`src/rtl/buffer_seq_pkg.sv`:
```
// rtl/buffer_seq_pkg.sv - step codes and issue-FSM states shared by the sequencer and the 40-bit shift buffer
package buffer_seq_pkg;

    localparam logic [3:0] INIT_P    = 4'd0;
    localparam logic [3:0] UINIT1_P  = 4'd2;
    localparam logic [3:0] UINIT2_P  = 4'd3;
    localparam logic [3:0] INIT_U    = 4'd4;
    localparam logic [3:0] UINIT1_U  = 4'd6;
    localparam logic [3:0] UINIT2_U  = 4'd7;
    localparam logic [3:0] END3      = 4'd8;
    localparam logic [3:0] END4      = 4'd9;
    localparam logic [3:0] IDLE_CODE = 4'hF;

    typedef enum logic [2:0] {
        ST_IDLE,
        ST_INIT,
        ST_UINIT1,
        ST_UINIT2,
        ST_END3,
        ST_END4,
        ST_FLUSH
    } seq_state_e;

endpackage

```
`src/rtl/step_delay_line.sv`:
```
// rtl/step_delay_line.sv - DEPTH-stage delay of {step code, row_last}, aligning codes with line-memory read data
module step_delay_line
    import buffer_seq_pkg::*;
#(
    parameter int unsigned DEPTH = 1,
    parameter int unsigned W     = 4
) (
    input  logic         clk,
    input  logic         rst_n,
    input  logic [W-1:0] code_i,
    input  logic         last_i,
    output logic [W-1:0] code_o,
    output logic         last_o
);

    logic [W-1:0] code_q [DEPTH];
    logic         last_q [DEPTH];

    always_ff @(posedge clk or negedge rst_n) begin
        if (!rst_n) begin
            for (int i = 0; i < int'(DEPTH); i++) begin
                code_q[i] <= W'(IDLE_CODE);
                last_q[i] <= 1'b0;
            end
        end else begin
            code_q[0] <= code_i;
            last_q[0] <= last_i;
            for (int i = 1; i < int'(DEPTH); i++) begin
                code_q[i] <= code_q[i-1];
                last_q[i] <= last_q[i-1];
            end
        end
    end

    assign code_o = code_q[DEPTH-1];
    assign last_o = last_q[DEPTH-1];

endmodule

```
`src/rtl/buffer_shift_seq.sv`:
```
// rtl/buffer_shift_seq.sv - step-code sequencer for the per-MAC 40-bit shift buffer
// Optional config rejection under BUFFER_SEQ_CFG_CHECK_EN.
module buffer_shift_seq
    import buffer_seq_pkg::*;
#(
    parameter int unsigned X_MAC      = 4,
    parameter int unsigned MUXCONTROL = 4,
    parameter int unsigned WORD_CNT_W = 10,
    parameter int unsigned ROW_CNT_W  = 10,
    parameter int unsigned RD_LAT     = 1
) (
    input  logic                    clk,
    input  logic                    rst_n,
    input  logic                    start,
    output logic                    ready,
    input  logic                    pad,
    input  logic [WORD_CNT_W-1:0]   cfg_words,
    input  logic [ROW_CNT_W-1:0]    cfg_rows,
    input  logic [$clog2(X_MAC):0]  cfg_active_mac,
    input  logic [X_MAC*2-1:0]      cfg_mux,
    input  logic                    pause,
    output logic                    rd_en,
    output logic [MUXCONTROL-1:0]   control,
    output logic [X_MAC*2-1:0]      buffermux,
    output logic [X_MAC-1:0]        iszero,
    output logic                    row_last,
    output logic                    done,
    output logic                    err
);

    localparam int unsigned A_W = $clog2(X_MAC) + 1;

    seq_state_e              state_q, state_d;
    logic [WORD_CNT_W-1:0]   k_q, k_d;
    logic [ROW_CNT_W-1:0]    rows_q, rows_d;
    logic [2:0]              cnt_q, cnt_d;
    logic                    done_q, done_d;
    logic                    pad_q;
    logic [WORD_CNT_W-1:0]   words_q;
    logic [X_MAC*2-1:0]      mux_q;
    logic [X_MAC-1:0]        mask_q, mask_d;

    logic                    accept;
    logic [WORD_CNT_W-1:0]   words_eff;
    logic [ROW_CNT_W-1:0]    rows_eff;
    logic [A_W-1:0]          act_eff;
    logic [MUXCONTROL-1:0]   code_d;
    logic                    last_d;
    logic                    row_end;

    assign ready = (state_q == ST_IDLE);

`ifdef BUFFER_SEQ_CFG_CHECK_EN
    logic cfg_bad;
    logic err_q;

    assign cfg_bad   = (cfg_words == '0) || (cfg_rows == '0) || (cfg_active_mac > A_W'(X_MAC));
    assign accept    = ready && start && !cfg_bad;
    assign words_eff = cfg_words;
    assign rows_eff  = cfg_rows;
    assign act_eff   = cfg_active_mac;

    always_ff @(posedge clk or negedge rst_n) begin
        if (!rst_n) begin
            err_q <= 1'b0;
        end else if (ready && start && cfg_bad) begin
            err_q <= 1'b1;
        end
    end
    assign err = err_q;
`else
    assign accept    = ready && start;
    assign words_eff = (cfg_words == '0) ? WORD_CNT_W'(1) : cfg_words;
    assign rows_eff  = (cfg_rows == '0) ? ROW_CNT_W'(1) : cfg_rows;
    assign act_eff   = (cfg_active_mac > A_W'(X_MAC)) ? A_W'(X_MAC) : cfg_active_mac;
    assign err       = 1'b0;
`endif

    always_comb begin
        mask_d = '0;
        for (int j = 0; j < int'(X_MAC); j++) begin
            mask_d[j] = (j >= int'(act_eff));
        end
    end

    always_ff @(posedge clk or negedge rst_n) begin
        if (!rst_n) begin
            state_q <= ST_IDLE;
            k_q     <= '0;
            rows_q  <= '0;
            cnt_q   <= '0;
            done_q  <= 1'b0;
            pad_q   <= 1'b0;
            words_q <= '0;
            mux_q   <= '0;
            mask_q  <= '0;
        end else begin
            state_q <= state_d;
            k_q     <= k_d;
            rows_q  <= rows_d;
            cnt_q   <= cnt_d;
            done_q  <= done_d;
            if (accept) begin
                pad_q   <= pad;
                words_q <= words_eff;
                mux_q   <= cfg_mux;
                mask_q  <= mask_d;
            end
        end
    end

    always_comb begin
        state_d = state_q;
        k_d     = k_q;
        rows_d  = rows_q;
        cnt_d   = cnt_q;
        done_d  = 1'b0;
        code_d  = MUXCONTROL'(IDLE_CODE);
        last_d  = 1'b0;
        rd_en   = 1'b0;
        row_end = 1'b0;

        case (state_q)
            ST_IDLE: begin
                if (accept) begin
                    state_d = ST_INIT;
                    rows_d  = rows_eff;
                end
            end
            ST_INIT: begin
                if (!pause) begin
                    code_d = MUXCONTROL'(pad_q ? INIT_P : INIT_U);
                    rd_en  = 1'b1;
                    k_d    = WORD_CNT_W'(1);
                    if (words_q == WORD_CNT_W'(1)) begin
                        if (pad_q) state_d = ST_END3;
                        else       row_end = 1'b1;
                    end else begin
                        state_d = ST_UINIT1;
                    end
                end
            end
            ST_UINIT1: begin
                if (!pause) begin
                    code_d  = MUXCONTROL'(pad_q ? UINIT1_P : UINIT1_U);
                    rd_en   = 1'b1;
                    state_d = ST_UINIT2;
                end
            end
            ST_UINIT2: begin
                // word k is held on din this cycle, so no read is issued
                if (!pause) begin
                    code_d = MUXCONTROL'(pad_q ? UINIT2_P : UINIT2_U);
                    k_d    = k_q + WORD_CNT_W'(1);
                    if (({1'b0, k_q} + (WORD_CNT_W+1)'(1)) < {1'b0, words_q}) begin
                        state_d = ST_UINIT1;
                    end else if (pad_q) begin
                        state_d = ST_END3;
                    end else begin
                        row_end = 1'b1;
                    end
                end
            end
            ST_END3: begin
                if (!pause) begin
                    code_d  = MUXCONTROL'(END3);
                    state_d = ST_END4;
                end
            end
            ST_END4: begin
                if (!pause) begin
                    code_d  = MUXCONTROL'(END4);
                    row_end = 1'b1;
                end
            end
            ST_FLUSH: begin
                // let the last codes drain out of the delay line before signalling completion
                if (cnt_q == 3'(RD_LAT - 1)) begin
                    done_d  = 1'b1;
                    cnt_d   = '0;
                    state_d = ST_IDLE;
                end else begin
                    cnt_d = cnt_q + 3'd1;
                end
            end
            default: state_d = ST_IDLE;
        endcase

        if (row_end) begin
            last_d = 1'b1;
            if (rows_q > ROW_CNT_W'(1)) begin
                rows_d  = rows_q - ROW_CNT_W'(1);
                state_d = ST_INIT;
            end else begin
                rows_d  = '0;
                cnt_d   = '0;
                state_d = ST_FLUSH;
            end
        end
    end

    step_delay_line #(
        .DEPTH (RD_LAT),
        .W     (MUXCONTROL)
    ) u_step_delay_line (
        .clk    (clk),
        .rst_n  (rst_n),
        .code_i (code_d),
        .last_i (last_d),
        .code_o (control),
        .last_o (row_last)
    );

    assign buffermux = mux_q;
    assign iszero    = mask_q;
    assign done      = done_q;

endmodule

```
`config.mk`:
```
export PLATFORM = asap7
export DESIGN_NAME = buffer_shift_seq
export DESIGN_NICKNAME = d
export VERILOG_FILES = /design/src/rtl/buffer_seq_pkg.sv /design/src/rtl/step_delay_line.sv /design/src/rtl/buffer_shift_seq.sv
export SDC_FILE = /design/constraint.sdc
export NUM_CORES = 1
export LEC_CHECK = 0
export CAP_MARGIN = 25
export CORE_MARGIN = 1
export CORE_UTILIZATION = 60
export CORNER = BC
export CTS_CLUSTER_SIZE = 24
export DETAILED_ROUTE_END_ITERATION = 7
export DONT_BUFFER_PORTS = 1
export GPL_TIMING_DRIVEN = 1
export PLACE_DENSITY_LB_ADDON = 0.15
export SYNTH_ARGS = -nofsm -noshare
export SYNTH_HDL_FRONTEND = slang
export SYNTH_HIERARCHICAL = 1
export SYNTH_MINIMUM_KEEP_SIZE = 0
export SYNTH_SLANG_ARGS = --single-unit
```
`constraint.sdc`:
```
# times in ps, capacitances in fF
create_clock -name clk -period 860 [get_ports clk]
set_input_delay 86 -clock clk [delete_from_list [all_inputs] [get_ports clk]]
set_output_delay 86 -clock clk [all_outputs]
set_load 3 [all_outputs]
```
==> run_results.csv <==
group,metric,value,unit
timing,hold_slack,15.6,ps
timing,rsz0062_at_grt,"no",
route,drt_wl_total,869,um
route,routed_via_density,7.19,
worst_setup_path,worstPathArrival,386,ps
worst_setup_path,critical_path_class,"reg2reg",
global_routing,grt-ovfl-total,0,
timing,skew,5.98,ps
placement,gp_congestion,0.585,
final_layout,most-common-layout-cells,"DFFASRHQNx1, TIEHIx1, INVx1, AO21x1, AND3x1",
route,initialDrtViolationCount,91,
worst_setup_path,critPathCaptureType,"register",
final_layout,fill_cells,461,
placement,post-place-ws,517,ps
route,drc,0,
timing,fin_ws,505,ps
route,firstDrtPassIters,3,
cts,htree_levels,2,
synthesis,syn_avg_cell_area,0.137,um^2
floorplanning,core.rowCount,33,
cts,cts_root_buf,"BUFx2",
worst_setup_path,worstPathMaxFanout,15,
global_routing,grt_pass1_wl,1410,um
power,vdd_drop_max,2120,uV
floorplanning,dieArea,123,um^2
timing,worst_slew_pin_slew,170,ps
power,pwr_density_cell,9170,nW/um^2
timing,fin_setup_tns,0,ps
synthesis,yosysSeqAreaShare,41.9,%
cts,cts-resized-gates,0,
cts,clock_sink_count,55,
route,top_layer,"M5",
timing,finalSetupViolations,0,
timing,max_freq,2.82,GHz
job,maxCapViolations,0,
cts,clock_path_buffers,2,
cts,hold_buffers,0,
global_routing,grt_use_total,8.68,%
global_routing,grt_pass1_vias,2981,
route,m4_length,111,um
synthesis,syn_area,49.8,um^2
floorplanning,start_util,61.6,%
status,outcome,"complete, no violations",
final_layout,fin_nets,437,
final_layout,utilization,65.7,%
synthesis,synth_warnings,33,
floorplanning,fp.dieH,11.1,um
final_layout,areaGrowthSynthToFinish,6.65,%
route,wl_m2,322,um
worst_setup_path,start_kind,"register",
cts,cts_tree,"built",
floorplanning,core,80.8,um^2
timing,hold_viol,0,
timing,slew_violations,0,
placement,dp_hpwl,651,um
route,wl_m3,398,um
timing,finalCriticalPeriod,355,ps
route,ant_nets,0,
cts,clock_latency,46,ps
synthesis,synth_ff_type,"DFFASRHQNx1",
hold_path,hold_class,"in2async",
cts,numCtsBuffers,5,
floorplanning,pin_count,57,
timing,relSlewSlack,47.0,%
floorplanning,die_x,11.1,um
synthesis,synth_cells,364,
synthesis,async_flop_share,100,%
power,total_power,0.000487,W
route,wl_per_cell,1.86,um
final_layout,num_antenna_cells,0,
cts,postCtsSetupBuffers,0,
power,power.leakage,25.0,nW
final_layout,drive_above_1_share,18.4,%
synthesis,synth_cell_type_count,39,
synthesis,ys_ff_latch,55,
route,dr_total_vias,3367,
cts,clk_pin_slew_worst_paths,42,ps
worst_setup_path,worst_ep_required_time,892,ps
placement,portBuffers,0,
timing,fin_crit_sh,41.2,%
global_routing,grt_max_degree,56,
## cell usage after synthesis, types with 3 or more instances
library cell,number,area share (%)
AND2x2,11,1.9
DFFASRHQNx1,55,42
AO32x1,7,1.6
OA211x2,6,1.4
INVx3,5,0.73
AOI22x1,3,0.88
OA21x2,15,3.1
XOR2x2,3,0.97
XNOR2x2,11,3.5
OR4x1,9,1.8
AO221x1,5,1.5
OR2x2,8,1.4
BUFx2,20,2.9
OR3x1,16,2.8
AND5x1,4,0.94
AO21x1,38,6.7
AND3x1,31,5.4
NAND2x1,19,3.3
AOI21x1,5,1.2
INVx1,38,3.3
NOR2x1,15,2.6
OAI21x1,13,3.0
## worst max-delay path, stage by stage (launching register included)
cell	delay, ps
DFFASRHQNx1	66
OR5x1	49
OR3x1	40
OR3x1	25
AND3x1	12
OR4x1	26
OA21x2	24
AO21x2	38
INVx4	15
AND2x4	20
AO222x2	21
## where the power goes
part / switching, W / total [W] / internal [W]
clock: 0.0000351 / 0.0000469 / 0.0000118
combinational: 0.000121 / 0.000244 / 0.000123
sequential: 0.0000525 / 0.000196 / 0.000143
## state kept, by name, summed over array words and instances, names as in the netlist
register / flops
cnt_q: 3
k_q: 10
pad_q: 1
buffermux: 8
u_step_delay_line/last_o: 1
state_q: 3
rows_q: 10
iszero: 4
words_q: 10
done: 1
u_step_delay_line/code_o: 4
## cells by family after synthesis
family,synth area share (%)
AND/OR/NAND/NOR,22.2
AO/OA/AOI/OAI,22.4
buffers and inverters,7.93
flip-flops,41.9
XOR/XNOR,4.86
other,0.263
adder cells (fa/ha/maj),0.527
## metal layers
layer  vias to the layer above  track usage, %
M7                           -               0
M6                           0               0
M5                           0            2.22
M4                          33            3.98
M3                         220            16.4
M2                        1839            20.1
M1                        1275               -
## per-stage QoR
| stage | area [um^2] | cells |
|---|---|---|
| after floorplan | 52.1 | 417 |
| after global placement | 52.2 | 460 |
| after detailed placement | 52.2 | 460 |
| after CTS | 53.1 | 468 |
| after global routing | 53.1 | 468 |
| final | 53.1 | 468 |
## final timing paths
kind / from / end / slack [ps] / cells past startpoint
max: k_q[0]$_DFFE_PN0P_ / rows_q[3]$_DFFE_PN0P_ / 505 / 10
min reg2reg: iszero[1]$_DFFE_PN0P_ / iszero[1]$_DFFE_PN0P_ / 40 / 1
max in group asynchronous: rst_n / rows_q[8]$_DFFE_PN0P_ / 821 / 0
min in group clk: pause / u_step_delay_line/code_o[0]$_DFF_PN1_ / 35 / 1
min: rst_n / k_q[8]$_DFFE_PN0P_ / 16 / 0
max reg2reg: k_q[0]$_DFFE_PN0P_ / rows_q[3]$_DFFE_PN0P_ / 505 / 10
## final cells by class
type,count,area (um^2),area share (%)
tap,66,1.92,3.62
clock buffer,5,0.365,0.686
clock inverter,3,0.539,1.02
sequential,55,20.8,39.3
multi-input combinational,239,24.9,46.8
inverter,44,2.11,3.98
tie,56,2.45,4.61
Note: power is estimated with default switching activity, not from simulation.
